$ cat src/rtl/enc_pkg.sv
// Shared definitions for the ENC28J60 command sequencer: SPI opcodes,
// control-register addresses, the command record and the FSM encoding.
package enc_pkg;

  // ENC28J60 SPI instruction opcodes (upper three bits of the command byte)
  localparam logic [2:0] OP_RCR = 3'b000;
  localparam logic [2:0] OP_RBM = 3'b001;
  localparam logic [2:0] OP_WCR = 3'b010;
  localparam logic [2:0] OP_WBM = 3'b011;
  localparam logic [2:0] OP_BFS = 3'b100;
  localparam logic [2:0] OP_BFC = 3'b101;
  localparam logic [2:0] OP_SRC = 3'b111;

  // ECON1 holds BSEL[1:0]; 0x1B..0x1F are visible from every bank
  localparam logic [4:0] ADDR_ECON1       = 5'h1F;
  localparam logic [4:0] ADDR_COMMON_BASE = 5'h1B;
  localparam logic [7:0] ECON1_BSEL_MASK  = 8'h03;

  typedef struct packed {
    logic [1:0] bank;
    logic [2:0] opcode;
    logic [4:0] addr;
    logic [7:0] data;
  } enc_cmd_t;

  typedef enum logic [2:0] {
    ST_POR_WAIT,
    ST_FETCH,
    ST_BANK_CLR,
    ST_BANK_SET,
    ST_ISSUE,
    ST_WAIT_END,
    ST_GAP,
    ST_IDLE
  } seq_state_t;

  // What the transaction currently in flight is, so GAP knows where to go
  typedef enum logic [1:0] {
    K_CLR,
    K_SET,
    K_PAY
  } xfer_kind_t;

  // Banked register and the selected bank is unknown or different
  function automatic logic needs_bank_sel(input enc_cmd_t c, input logic valid,
                                          input logic [1:0] cur);
    return (c.addr < ADDR_COMMON_BASE) && (!valid || (c.bank != cur));
  endfunction

endpackage

$ cat src/rtl/enc_init_rom.sv
// Fixed power-up register-write table for the ENC28J60. Purely
// combinational: index in, command record out.
module enc_init_rom
  import enc_pkg::*;
#(
  parameter int IDX_W = 3
) (
  input  logic [IDX_W-1:0] i_idx,
  output enc_cmd_t         o_cmd
);

  // Table lookup; unused indices read as an all-zero command
  always_comb begin
    o_cmd = '0;
    case (int'(i_idx))
      0: o_cmd = {2'd0, OP_WCR, 5'h08, 8'h00};
      1: o_cmd = {2'd0, OP_WCR, 5'h09, 8'h00};
      2: o_cmd = {2'd0, OP_WCR, 5'h0A, 8'hFF};
      3: o_cmd = {2'd0, OP_WCR, 5'h0B, 8'h0F};
      4: o_cmd = {2'd2, OP_WCR, 5'h00, 8'h0D};
      5: o_cmd = {2'd2, OP_WCR, 5'h02, 8'h32};
      6: o_cmd = {2'd2, OP_WCR, 5'h04, 8'h12};
      7: o_cmd = {2'd0, OP_BFS, 5'h1F, 8'h04};
      default: o_cmd = '0;
    endcase
  end

endmodule

$ cat src/rtl/enc_cmd_sequencer.sv
// Command sequencer in front of enc_driver. Waits out the chip power-on
// time, replays the init ROM, then serves user write commands. ECON1
// bank-select writes (BFC then optional BFS) are inserted whenever a banked
// register is addressed and the tracked bank does not match.
// Optional build macro ENC_SEQ_TIMEOUT_EN adds an end_flag watchdog that
// abandons a stuck transaction and raises the sticky err flag.
module enc_cmd_sequencer
  import enc_pkg::*;
#(
  parameter int POR_WAIT_CYCLES = 50000,
  parameter int GAP_CYCLES      = 4,
  parameter int ROM_DEPTH       = 8
`ifdef ENC_SEQ_TIMEOUT_EN
  , parameter int TIMEOUT_CYCLES = 1023
`endif
) (
  input  logic       clk,
  input  logic       rst,
  output logic       drv_run_req,
  input  logic       drv_end_flag,
  output logic [2:0] drv_opcode,
  output logic [4:0] drv_addr,
  output logic [7:0] drv_data,
  input  logic       usr_valid,
  output logic       usr_ready,
  input  logic [2:0] usr_opcode,
  input  logic [4:0] usr_addr,
  input  logic [7:0] usr_data,
  input  logic [1:0] usr_bank,
  output logic       init_done,
  output logic       busy,
  output logic       err
);

  localparam int POR_W = (POR_WAIT_CYCLES > 1) ? $clog2(POR_WAIT_CYCLES) : 1;
  localparam int GAP_W = (GAP_CYCLES > 1) ? $clog2(GAP_CYCLES) : 1;
  localparam int IDX_W = (ROM_DEPTH > 1) ? $clog2(ROM_DEPTH) : 1;
  localparam logic [IDX_W-1:0] ROM_LAST = IDX_W'(ROM_DEPTH - 1);

  seq_state_t       r_state, w_next;
  xfer_kind_t       r_kind;
  logic [POR_W-1:0] r_por_cnt;
  logic [GAP_W-1:0] r_gap_cnt;
  logic [IDX_W-1:0] r_rom_idx;
  enc_cmd_t         r_cmd;
  logic [1:0]       r_cur_bank;
  logic             r_cur_bank_valid;
  logic             r_init_done;
  logic             r_run_req;
  logic [2:0]       r_opcode;
  logic [4:0]       r_addr;
  logic [7:0]       r_data;

  enc_cmd_t w_rom_cmd, w_src, w_issue_cmd;
  logic     w_need_bank, w_por_done, w_gap_done, w_usr_accept, w_timeout;
  logic     w_usr_ready, w_busy;

  enc_init_rom #(.IDX_W(IDX_W)) u_rom (
    .i_idx (r_rom_idx),
    .o_cmd (w_rom_cmd)
  );

  // During init the ROM feeds FETCH; afterwards the latched user command does
  assign w_src       = r_init_done ? r_cmd : w_rom_cmd;
  assign w_issue_cmd = (r_state == ST_FETCH) ? w_src : r_cmd;
  assign w_need_bank = needs_bank_sel(w_src, r_cur_bank_valid, r_cur_bank);
  assign w_por_done  = (r_por_cnt == POR_W'(POR_WAIT_CYCLES - 1));
  assign w_gap_done  = (r_gap_cnt == GAP_W'(GAP_CYCLES - 1));
  assign w_usr_accept = usr_valid && w_usr_ready;

`ifdef ENC_SEQ_TIMEOUT_EN
  localparam int TO_W = (TIMEOUT_CYCLES > 1) ? $clog2(TIMEOUT_CYCLES) : 1;
  logic [TO_W-1:0] r_to_cnt;
  logic            r_err;

  assign w_timeout = (r_state == ST_WAIT_END) && !drv_end_flag &&
                     (r_to_cnt == TO_W'(TIMEOUT_CYCLES - 1));
  assign err = r_err;

  // Watchdog: counts cycles spent in WAIT_END, sets sticky err on expiry
  always_ff @(posedge clk) begin
    if (rst) begin
      r_to_cnt <= '0;
      r_err    <= 1'b0;
    end else begin
      r_to_cnt <= (r_state == ST_WAIT_END && !drv_end_flag && !w_timeout) ?
                  r_to_cnt + 1'b1 : '0;
      if (w_timeout) r_err <= 1'b1;
    end
  end
`else
  assign w_timeout = 1'b0;
  assign err       = 1'b0;
`endif

  // Next-state decode plus the state-derived status outputs
  always_comb begin
    w_next      = r_state;
    w_usr_ready = 1'b0;
    w_busy      = 1'b1;
    case (r_state)
      ST_POR_WAIT: if (w_por_done) w_next = ST_FETCH;
      ST_FETCH:    w_next = w_need_bank ? ST_BANK_CLR : ST_ISSUE;
      ST_BANK_CLR,
      ST_BANK_SET,
      ST_ISSUE:    w_next = ST_WAIT_END;
      ST_WAIT_END: if (drv_end_flag || w_timeout) w_next = ST_GAP;
      ST_GAP: begin
        if (w_gap_done) begin
          case (r_kind)
            K_CLR:   w_next = (r_cmd.bank == 2'd0) ? ST_ISSUE : ST_BANK_SET;
            K_SET:   w_next = ST_ISSUE;
            default: w_next = (r_init_done || r_rom_idx == ROM_LAST) ?
                              ST_IDLE : ST_FETCH;
          endcase
        end
      end
      ST_IDLE: begin
        w_busy      = 1'b0;
        w_usr_ready = r_init_done;
        if (usr_valid && r_init_done) w_next = ST_FETCH;
      end
      default: w_next = ST_POR_WAIT;
    endcase
  end

  // State, counters, driver interface registers and bank/ROM bookkeeping
  always_ff @(posedge clk) begin
    if (rst) begin
      r_state          <= ST_POR_WAIT;
      r_kind           <= K_PAY;
      r_por_cnt        <= '0;
      r_gap_cnt        <= '0;
      r_rom_idx        <= '0;
      r_cmd            <= '0;
      r_cur_bank       <= 2'd0;
      r_cur_bank_valid <= 1'b0;
      r_init_done      <= 1'b0;
      r_run_req        <= 1'b0;
      r_opcode         <= 3'd0;
      r_addr           <= 5'd0;
      r_data           <= 8'd0;
    end else begin
      r_state   <= w_next;
      r_por_cnt <= (r_state == ST_POR_WAIT && !w_por_done) ? r_por_cnt + 1'b1 : '0;
      r_gap_cnt <= (r_state == ST_GAP && !w_gap_done) ? r_gap_cnt + 1'b1 : '0;

      // Load the driver fields on entry to an issue state; run_req lasts
      // exactly that one cycle because every issue state leads to WAIT_END
      r_run_req <= 1'b0;
      case (w_next)
        ST_BANK_CLR: begin
          r_run_req <= 1'b1;
          r_opcode  <= OP_BFC;
          r_addr    <= ADDR_ECON1;
          r_data    <= ECON1_BSEL_MASK;
          r_kind    <= K_CLR;
        end
        ST_BANK_SET: begin
          r_run_req <= 1'b1;
          r_opcode  <= OP_BFS;
          r_addr    <= ADDR_ECON1;
          r_data    <= {6'b0, r_cmd.bank};
          r_kind    <= K_SET;
        end
        ST_ISSUE: begin
          r_run_req <= 1'b1;
          r_opcode  <= w_issue_cmd.opcode;
          r_addr    <= w_issue_cmd.addr;
          r_data    <= w_issue_cmd.data;
          r_kind    <= K_PAY;
        end
        default: ;
      endcase

      if (r_state == ST_FETCH) r_cmd <= w_src;
      if (w_usr_accept) r_cmd <= {usr_bank, usr_opcode, usr_addr, usr_data};

      // The bank is known once the final bank-select write has completed
      if (r_state == ST_WAIT_END && drv_end_flag &&
          (r_kind == K_SET || (r_kind == K_CLR && r_cmd.bank == 2'd0))) begin
        r_cur_bank       <= r_cmd.bank;
        r_cur_bank_valid <= 1'b1;
      end
      if (w_timeout) r_cur_bank_valid <= 1'b0;

      if (r_state == ST_GAP && w_gap_done && r_kind == K_PAY && !r_init_done) begin
        if (r_rom_idx == ROM_LAST) r_init_done <= 1'b1;
        else                       r_rom_idx   <= r_rom_idx + 1'b1;
      end
    end
  end

  assign drv_run_req = r_run_req;
  assign drv_opcode  = r_opcode;
  assign drv_addr    = r_addr;
  assign drv_data    = r_data;
  assign usr_ready   = w_usr_ready;
  assign busy        = w_busy;
  assign init_done   = r_init_done;

endmodule
$ cat config.mk
export PLATFORM = ihp-sg13g2
export DESIGN_NAME = enc_cmd_sequencer
export DESIGN_NICKNAME = d
export VERILOG_FILES = /design/src/rtl/enc_pkg.sv /design/src/rtl/enc_init_rom.sv /design/src/rtl/enc_cmd_sequencer.sv
export SDC_FILE = /design/constraint.sdc
export NUM_CORES = 1
export LEC_CHECK = 0
export BUFFER_PORTS_ARGS = -buffer_cell sg13g2_buf_2
export CAP_MARGIN = 20
export CORE_MARGIN = 20
export CORE_UTILIZATION = 59
export DETAILED_ROUTE_END_ITERATION = 16
export PLACE_DENSITY_LB_ADDON = 0.1
export SYNTH_ARGS = -nofsm -noshare
export SYNTH_HDL_FRONTEND = slang
export SYNTH_SLANG_ARGS = --single-unit
$ cat constraint.sdc
create_clock -name clk -period 1.8 [get_ports clk]
set_input_delay 0 -clock clk [delete_from_list [all_inputs] [get_ports clk]]
set_output_delay 0 -clock clk [all_outputs]
set_load 0.02 [all_outputs]
==> results of run 1 <==
## cells in the final DEF (no fill, tap or decap), types with 2 or more instances in the layout
cell,n
a21oi_2,2
and2_1,16
inv_1,19
mux2_1,14
nand3_1,24
nand3b_1,2
nor2b_1,8
nor2b_2,2
dlygate4sd3_1,19
nor2_1,63
nor4_2,2
a21o_1,8
and3_1,6
xnor2_1,13
nor3_1,23
a221oi_1,7
buf_2,42
or2_1,6
tiehi,78
a22oi_1,9
nor2_2,3
o21ai_1,22
dfrbpq_1,78
a21oi_1,22
nor4_1,3
xor2_1,6
nand2_1,30
nand2b_1,8
nand4_1,18
buf_8,18
buf_1,32
## critical path, cell delays in order (launching register included)
cell	delay, ns
dfrbpq_1	0.19
buf_1	0.16
nor2b_2	0.20
a22oi_1	0.12
a22oi_1	0.19
nand3_1	0.25
mux2_2	0.26
a221oi_1	0.16
## power breakdown
group | internal (mW) | switching, mW
logic | 0.0418 | 0.0503
clock network | 0.673 | 0.448
registers | 2.34 | 0.00374
## logic make-up after synthesis
group	synth area share, %
AND/OR/NAND/NOR	25.4
multiplexers	3.64
flip-flops	50.8
buffers and inverters	6.61
AO/OA/AOI/OAI	9.69
XOR/XNOR	3.66
other	0.193
## routing by layer
| metal | part of all wire [%] | vias to the layer above | track usage [%] | wire, µm |
|---|---|---|---|---|
| Metal1 | - | 1838 | - | - |
| Metal2 | 55 | 1601 | 22.0 | 7570 |
| Metal3 | 42 | 82 | 12.5 | 5850 |
| Metal4 | 3.3 | 0 | 0.195 | 463 |
| Metal5 | 0 | - | 0 | 0 |
## area by class of cell
cell class              count  area, µm²  share of cell area (%)
repair buffers             95        971                    10.7
clock inverters             2       10.9                   0.120
tie cells                  79        573                    6.33
multi-input cells         321       3200                    35.3
inverters                  17       92.5                    1.02
flip-flops and latches     78       3820                    42.2
clock buffers              17        392                    4.33
## timing repair
item	CTS	global route
hold endpoints to repair	22	0
hold buffers	19	0
resized for setup	0	1
endpoints found under the setup margin	0	1
## sequential cells by signal, indices dropped and copies added, names as in the netlist
signal / flops
drv_addr: 5
drv_data: 8
drv_opcode: 3
drv_run_req: 1
init_done: 1
r_cmd: 18
r_cur_bank: 2
r_cur_bank_valid: 1
r_gap_cnt: 2
r_kind: 2
r_por_cnt: 16
r_rom_idx: 3
r_state: 3
u_rom.o_cmd: 13
## metrics by stage
stage | setup WS (ns) | std cells | power [mW]
after floorplan | 0.455 | 529 | 2.41
after global placement | 0.230 | 571 | 2.43
after detailed placement | 0.186 | 571 | 2.43
after CTS | 0.158 | 609 | 3.57
after global routing | 0.00789 | 609 | 3.65
final | 0.138 | 609 | 3.56
## worst paths after layout
check | start | endpoint | slack, ns | cells after the start
min | usr_valid | r_cmd[3]$_SDFF_PP0_ | 0.02 | 5
max | r_state[0]$_SDFF_PP0_ | drv_data[0]$_SDFFE_PP0P_ | 0.14 | 7
max reg2reg | r_state[0]$_SDFF_PP0_ | drv_data[0]$_SDFFE_PP0P_ | 0.14 | 7
min reg2reg | drv_data[4]$_SDFFE_PP0P_ | drv_data[4]$_SDFFE_PP0P_ | 0.29 | 2
==> summary.txt, run 1 <==
Status
  • Outcome: complete, but fails checks
  • Failing checks: max-fanout violations

Yosys
  • Synth warn: 1
  • Area contributors post-synth: dfrbpq_1, nor2_1, mux2_1, nand2_1, nand3_1
  • Avg Cell Area, Syn: 16.7 µm²
  • Cells after Synth: 452
  • Yosys cell types: 36
  • Dominant cell by count in the synthesized netlist: dfrbpq_1
  • Yosys reg bits: 78
  • Synth top cells by count: dfrbpq_1, nor2_1, nand2_1
  • Synth area leader: dfrbpq_1
  • Seq/Total Area, Yosys: 50.8%
  • Main synth FF type: dfrbpq_1
  • Share of the synthesized area in the top cell type: 50.8%
  • Synthesized cell area: 7530 µm²

Clocking
  • TritonCTS buffer count: 17
  • Clk slew on worst S/H paths: 0.03 ns
  • TritonCTS Sinks: 78
  • CTS H-Tree Depth: 4
  • Clock Latency Late Sink: 0.34 ns
  • Post-CTS Setup Inserts: 0
  • Root buf cell: buf_4
  • CTS max path bufs: 2
  • CTS tree: built

Final layout
  • Fin util: 73.6%
  • ANT cells: 0
  • Fin area: 9060 µm²
  • Fraction of layout cells with a size suffix above 1: 12.0%
  • Fillers: 573
  • Final net count: 631
  • Layout area overhead: 20.3%

STA
  • Slew HR: 80.4%
  • Pins over their fanout limit: 1
  • Fmax: 0.602 GHz
  • Final Hold Vio Count: 0
  • Least-Margin Pin Slew: 0.491 ns
  • Final Cycle Share: 92.3%
  • Final Slew Violations: 0
  • Unrepaired setup endpoints after global routing: no
  • Worst hold margin: 0.0246 ns
  • Clk_skew: 0.0145 ns
  • Setup_tns: 0 ns
  • Minimum clock period after layout: 1.66 ns
  • Setup Viol. Count Final: 0

Routing
  • Initial drt markers: 179
  • Vias: 3521
  • DRC: 0
  • DR vias/cell: 5.78
  • Drt total wl: 13900 µm
  • Antenna Nets Post-Route: 0
  • First-pass DRT Iterations: 4
  • DR WL/cell: 22.8 µm

Power and ir drop
  • Pwr dens: 393 nW/µm²
  • Cell leakage power: 251 nW
  • Worst VDD drop: 0.00648 V

Floorplanning
  • Initial cell density of the core: 61.1%
  • IO Pins: 43
  • Die H: 153 µm
  • Die area: 23400 µm²
  • N_taps: 0
  • Core area: 12300 µm²
  • Cell Rows: 29
  • Die width: 153 µm

GRT
  • GRT Overall Usage: 8.38%
  • Number of global-route vias before repair: 3616
  • Initial antenna violation count: 0
  • Gr ovfl total: 0
  • Largest net degree at the start of global routing: 17
  • First-pass GRT wire length: 22500 µm

Placement
  • Final HPWL DP: 10500 µm
  • Placed cell area: 8340 µm²
  • PortBufs: 41
  • Routability cong.: 0.487

Critical path
  • Worst setup EP type: flip-flop
  • Critical path startpoint category: flip-flop
  • CP arrival: 1.86 ns
  • Required time worst endpoint: 2.00 ns
  • Crit Path Category: flip-flop to flip-flop
  • Crit-path max FO: 8

Job
  • Max Cap Viol: 0

Min path
  • HP Class: input port to flip-flop
(Power assumes the default switching activity.)
==> inputs of run 2 (changes only) <==
Settings changed: CORE_MARGIN 20 to 22, CORE_UTILIZATION 59 to 60.
Clock period 1.8 ns to 2.1 ns, I/O delays scaled along.
==> summary.txt, run 2 (synthesis results as in run 1) <==
Clocking
  • TritonCTS buffer count: 17
  • Post-CTS sizing: 0
  • CTS tree: built
  • Clk slew on worst S/H paths: 0.03 ns
  • Root buf cell: buf_4
  • Post-CTS Setup Inserts: 0
  • TritonCTS Sinks: 78
  • CTS H-Tree Depth: 4
  • Clock Latency Late Sink: 0.33 ns
  • CTS max path bufs: 2

STA
  • Slew HR: 80.3%
  • Post-route setup slack: 0.289 ns
  • Setup_tns: 0 ns
  • Worst hold margin: 0.0203 ns
  • Setup Viol. Count Final: 0
  • Final Cycle Share: 86.2%
  • Unrepaired setup endpoints after global routing: no
  • Fmax: 0.552 GHz
  • Pins over their fanout limit: 1
  • Minimum clock period after layout: 1.81 ns
  • Final Slew Violations: 0
  • Final Hold Vio Count: 0
  • Clk_skew: 0.00586 ns
  • Least-Margin Pin Slew: 0.495 ns

Critical path
  • Worst setup EP type: flip-flop
  • Crit-path max FO: 8
  • Required time worst endpoint: 2.30 ns
  • CP arrival: 2.02 ns
  • Critical path startpoint category: flip-flop
  • CP startpoint: init_done$_SDFFE_PP0P_
  • Worst r2r src: init_done$_SDFFE_PP0P_
  • Crit Path Category: flip-flop to flip-flop

Final layout
  • Largest Register: r_cmd
  • Final net count: 627
  • Fillers: 587
  • Fraction of layout cells with a size suffix above 1: 11.4%
  • Most frequent cells in the layout: dfrbpq_1, tiehi, nor2_1, buf_2, buf_1
  • ANT cells: 0
  • Number of flip-flops in the largest register: 18
  • Fin util: 73.3%
  • Layout area overhead: 19.5%

Placement
  • Routability cong.: 0.490
  • PortBufs: 41
  • Worst slack at placement: 0.322 ns
  • Final HPWL DP: 10400 µm

GRT
  • Largest net degree at the start of global routing: 17
  • GRT Overall Usage: 7.91%
  • First-pass GRT wire length: 21800 µm
  • Initial antenna violation count: 0
  • Number of global-route vias before repair: 3535
  • Gr ovfl total: 0

Status
  • Outcome: complete, but fails checks
  • Failing checks: max-fanout violations

Routing
  • DR WL/cell: 22.3 µm
  • Vias: 3454
  • Routed wl Metal4: 549 µm
  • Initial drt markers: 228
  • Metal2 wire length: 7380 µm
  • DRC: 0
  • Drt total wl: 13500 µm
  • Top Layer Used: Metal4
  • First-pass DRT Iterations: 4
  • Antenna Nets Post-Route: 0
  • DR vias/cell: 5.71
  • Detail Route Metal3 WL: 5570 µm

Floorplanning
  • Die H: 156 µm
  • Cell Rows: 29
  • Die width: 156 µm
  • Core area: 12300 µm²
  • Initial cell density of the core: 61.4%
  • Die area: 24300 µm²
  • IO Pins: 43
  • N_taps: 0

Job
  • Max Cap Viol: 0

Min path
  • Hold_sp: usr_valid
  • HP Class: input port to flip-flop

Power and ir drop
  • Cell leakage power: 247 nW
  • Pwr dens: 339 nW/µm²
  • Power Total: 3.05 mW
  • Worst VDD drop: 0.00395 V
-- run 2: layer usage --
layer,vias to the layer above,global-route usage [%]
Metal1,1831,-
Metal2,1531,21.4
Metal3,92,11.4
Metal4,0,0.153
Metal5,-,0
-- run 2: final timing paths --
kind,endpoint,slack [ns],cells after the start
setup / recovery,drv_addr[1]$_SDFFE_PP0P_,0.29,10
hold / removal,r_cmd[13]$_SDFF_PP0_,0.02,5
setup reg to reg,drv_addr[1]$_SDFFE_PP0P_,0.29,10
hold reg to reg,drv_data[2]$_SDFFE_PP0P_,0.29,2
-- run 2: stage by stage --
step                      instances  area [µm²]
after floorplan                 529        8080
after global placement          567        8280
after detailed placement        567        8280
after CTS                       605        8990
after global routing            605        8990
final                           605        8990
-- run 2: area by class of cell --
class,count,area (µm²),area share [%]
clock buffers,17,392,4.36
clock inverters,2,10.9,0.121
inverters,17,92.5,1.03
multi-input cells,321,3190,35.5
flip-flops and latches,78,3820,42.5
tie cells,79,573,6.38
repair buffers,91,907,10.1
-- run 2: report_power, final --
group          total [mW]  switching (mW)  internal (mW)
Clock               0.959           0.383          0.576
Combinational      0.0791          0.0432         0.0358
Sequential           2.01         0.00344           2.01
-- run 2: critical path, stage by stage, from the launching register on --
cell and delay [ns]:
dfrbpq_1 0.23, buf_1 0.17, buf_1 0.13, nor2_1 0.05, a22oi_1 0.11, a22oi_1 0.12
o21ai_1 0.26, buf_1 0.21, buf_1 0.19, nand4_1 0.16, nand3_1 0.07
-- run 2: what timing repair did --
action | 4_1_cts | 5_1_grt
endpoints found under the setup margin | 0 | 0
hold endpoints to repair | 23 | 0
hold buffers | 19 | 0
==> inputs of run 3 (changes only) <==
Settings changed: ABC_AREA set to 1.
==> summary.txt, run 3 <==
Critical path
  • Critical path's largest stage delay: 0.25 ns
  • CP arrival: 1.96 ns
  • Critical path startpoint category: flip-flop
  • Worst r2r src: init_done$_SDFFE_PP0P_
  • Reg-to-reg endpoint: drv_data[6]$_SDFFE_PP0P_
  • R2R depth: 14
  • Crit path top cell by count: nand2_1
  • R2r setup slk: 0.35 ns
  • Worst Path Buf+Inv: 3
  • Crit-path max FO: 8
  • Required time worst endpoint: 2.30 ns
  • Critical path's slowest cell: dfrbpq_1
  • Crit Path Category: flip-flop to flip-flop
  • Top delay family on crit path: simple AND/OR/NAND/NOR gates
  • Crit-path cells: buf_1 > nand2_1 > nand2_1 > nand2_1 > nand2_1 > nand2_1 > nand3_1 > nand3_1 > nand2_1 > nand2_1 > inv_2 > buf_1 > nand2_1 > a21oi_1
  • Worst setup EP type: flip-flop

Routing
  • Drt total wl: 12300 µm
  • Initial drt markers: 184
  • First-pass DRT Iterations: 4
  • Antenna Nets Post-Route: 0
  • Vias: 3307
  • DRC: 0
  • DR vias/cell: 5.33
  • DR WL/cell: 19.8 µm

Final layout
  • Layout area overhead: 24.9%
  • Register Area: 3820 µm²
  • Fin cells: 621
  • Final net count: 643
  • Area occupied by multi-input gates: 2570 µm²
  • Fraction of layout cells with a size suffix above 1: 11.4%
  • ANT cells: 0
  • Largest Register: r_cmd
  • Most frequent cells in the layout: dfrbpq_1, tiehi, nand2_1, nor2_1
  • Number of flip-flops in the largest register: 18
  • Fillers: 499

Clocking
  • Post-CTS sizing: 0
  • Clk slew on worst S/H paths: 0.04 ns
  • Post-CTS Setup Inserts: 0
  • CTS max path bufs: 2
  • CTS H-Tree Depth: 4
  • Clock Latency Late Sink: 0.34 ns
  • TritonCTS Sinks: 78
  • TritonCTS buffer count: 17
  • Root buf cell: buf_4
  • CTS tree: built

Min path
  • Worst hold stages: 5
  • HP Class: input port to flip-flop
  • Hold_sp: drv_end_flag
  • Hold endpoint: r_cur_bank_valid$_SDFFE_PP0P_

Floorplanning
  • Cell Rows: 28
  • IO Pins: 43
  • Initial cell density of the core: 60.9%
  • N_taps: 0
  • Die H: 151 µm
  • Die width: 151 µm
  • Die area: 22800 µm²
  • Core area: 11300 µm²

GRT
  • Number of global-route vias before repair: 3376
  • Largest net degree at the start of global routing: 17
  • First-pass GRT wire length: 19700 µm
  • GRT Overall Usage: 7.78%
  • Initial antenna violation count: 0
  • Gr ovfl total: 0

STA
  • Final Hold Vio Count: 0
  • Final Slew Violations: 0
  • Setup_tns: 0 ns
  • Setup Viol. Count Final: 0
  • Final Cycle Share: 83.5%
  • Pins over their fanout limit: 1
  • Clk_skew: 0.00791 ns
  • Minimum clock period after layout: 1.75 ns
  • Slew HR: 91.2%
  • Least-Margin Pin Slew: 0.222 ns
  • Post-route setup slack: 0.347 ns
  • Unrepaired setup endpoints after global routing: no
  • Fmax: 0.570 GHz
  • Worst hold margin: 0.0288 ns

Placement
  • Final HPWL DP: 9430 µm
  • PortBufs: 41
  • Routability cong.: 0.469
  • Worst slack at placement: 0.406 ns
  • Placed cells: 579

Yosys
  • Synth area leader: dfrbpq_1
  • Dominant cell by count in the synthesized netlist: dfrbpq_1
  • Avg Cell Area, Syn: 15.1 µm²
  • Seq/Total Area, Yosys: 55.7%
  • Share of the synthesized area in the top cell type: 55.7%
  • Synth warn: 1
  • Yosys reg bits: 78
  • Synth top cells by count: dfrbpq_1, nand2_1, nor2_1
  • Area contributors post-synth: dfrbpq_1, nand2_1, a21oi_1, nor2_1, o21ai_1
  • Synthesized cell area: 6870 µm²
  • Main synth FF type: dfrbpq_1
  • Cells after Synth: 456
  • Yosys cell types: 25

Status
  • Outcome: complete, but fails checks
  • Failing checks: max-fanout violations

Job
  • Max Cap Viol: 0

Power and ir drop
  • Pwr dens: 354 nW/µm²
  • Worst VDD drop: 0.00420 V
  • Cell leakage power: 216 nW
  • Power Total: 3.04 mW
==> run 3: worst reg2reg max path: cells and delay by family (launching register included) <==
family	cells	stage delay, ns
AO/OA/AOI/OAI	1	0.08
buffers and inverters	3	0.44
flip-flops	1	0.25
AND/OR/NAND/NOR	10	0.86
==> run 3: power by group <==
part	switching, mW	internal (mW)
Clock	0.371	0.576
Combinational	0.0439	0.0371
Sequential	0.00174	2.01
Total	0.417	2.62
==> run 3: cell families (layout without fill, tap and decap cells) <==
group	count (synthesis)	in the layout	synth area share, %
buffers and inverters	72	160	6.69
AND/OR/NAND/NOR	208	208	24.5
AO/OA/AOI/OAI	96	96	13.0
other	2	79	0.211
flip-flops	78	78	55.7
==> run 3: final cells by class <==
type                       instances  area share [%]
clock buffer                      17            4.57
tie                               79            6.69
clock inverter                     2           0.127
sequential                        78            44.6
multi-input combinational        304            30.0
inverter                          57            3.68
timing repair buffer              84            10.4
==> run 3: how the worst max path moves through the flow <==
stage / startpoint / endpoint / slack [ns] / cells after the start
after CTS: init_done$_SDFFE_PP0P_ / drv_data[6]$_SDFFE_PP0P_ / 0.37 / 14
after global placement: r_state[1]$_SDFF_PP0_ / drv_data[0]$_SDFFE_PP0P_ / 0.45 / 12
after global routing: init_done$_SDFFE_PP0P_ / drv_data[7]$_SDFFE_PP0P_ / 0.15 / 14
final: init_done$_SDFFE_PP0P_ / drv_data[6]$_SDFFE_PP0P_ / 0.35 / 14
after detailed placement: init_done$_SDFFE_PP0P_ / drv_data[3]$_SDFFE_PP0P_ / 0.41 / 14
after floorplan: init_done$_SDFFE_PP0P_ / drv_addr[4]$_SDFFE_PP0P_ / 0.72 / 14
==> run 3: what timing repair did <==
action / in CTS / in global routing
endpoints found under the setup margin: 0 / 0
endpoints found under the hold margin: 19 / 0
hold buffers: 23 / 0
==> run 3: metrics by stage <==
stage                     util [%]  cell area (µm²)
after floorplan                  -             7420
after global placement        69.1             7800
after detailed placement      69.1             7800
after CTS                     76.0             8580
after global routing          76.0             8580
final                         76.0             8580
==> run 3: layer usage <==
layer	GRT usage, %	up-vias	part of all wire (%)	routed length [µm]
Metal1	-	1774	-	-
Metal2	20.2	1452	53	6510
Metal3	11.9	81	43	5300
Metal4	0.0626	0	3.8	472
Metal5	0	-	0	0
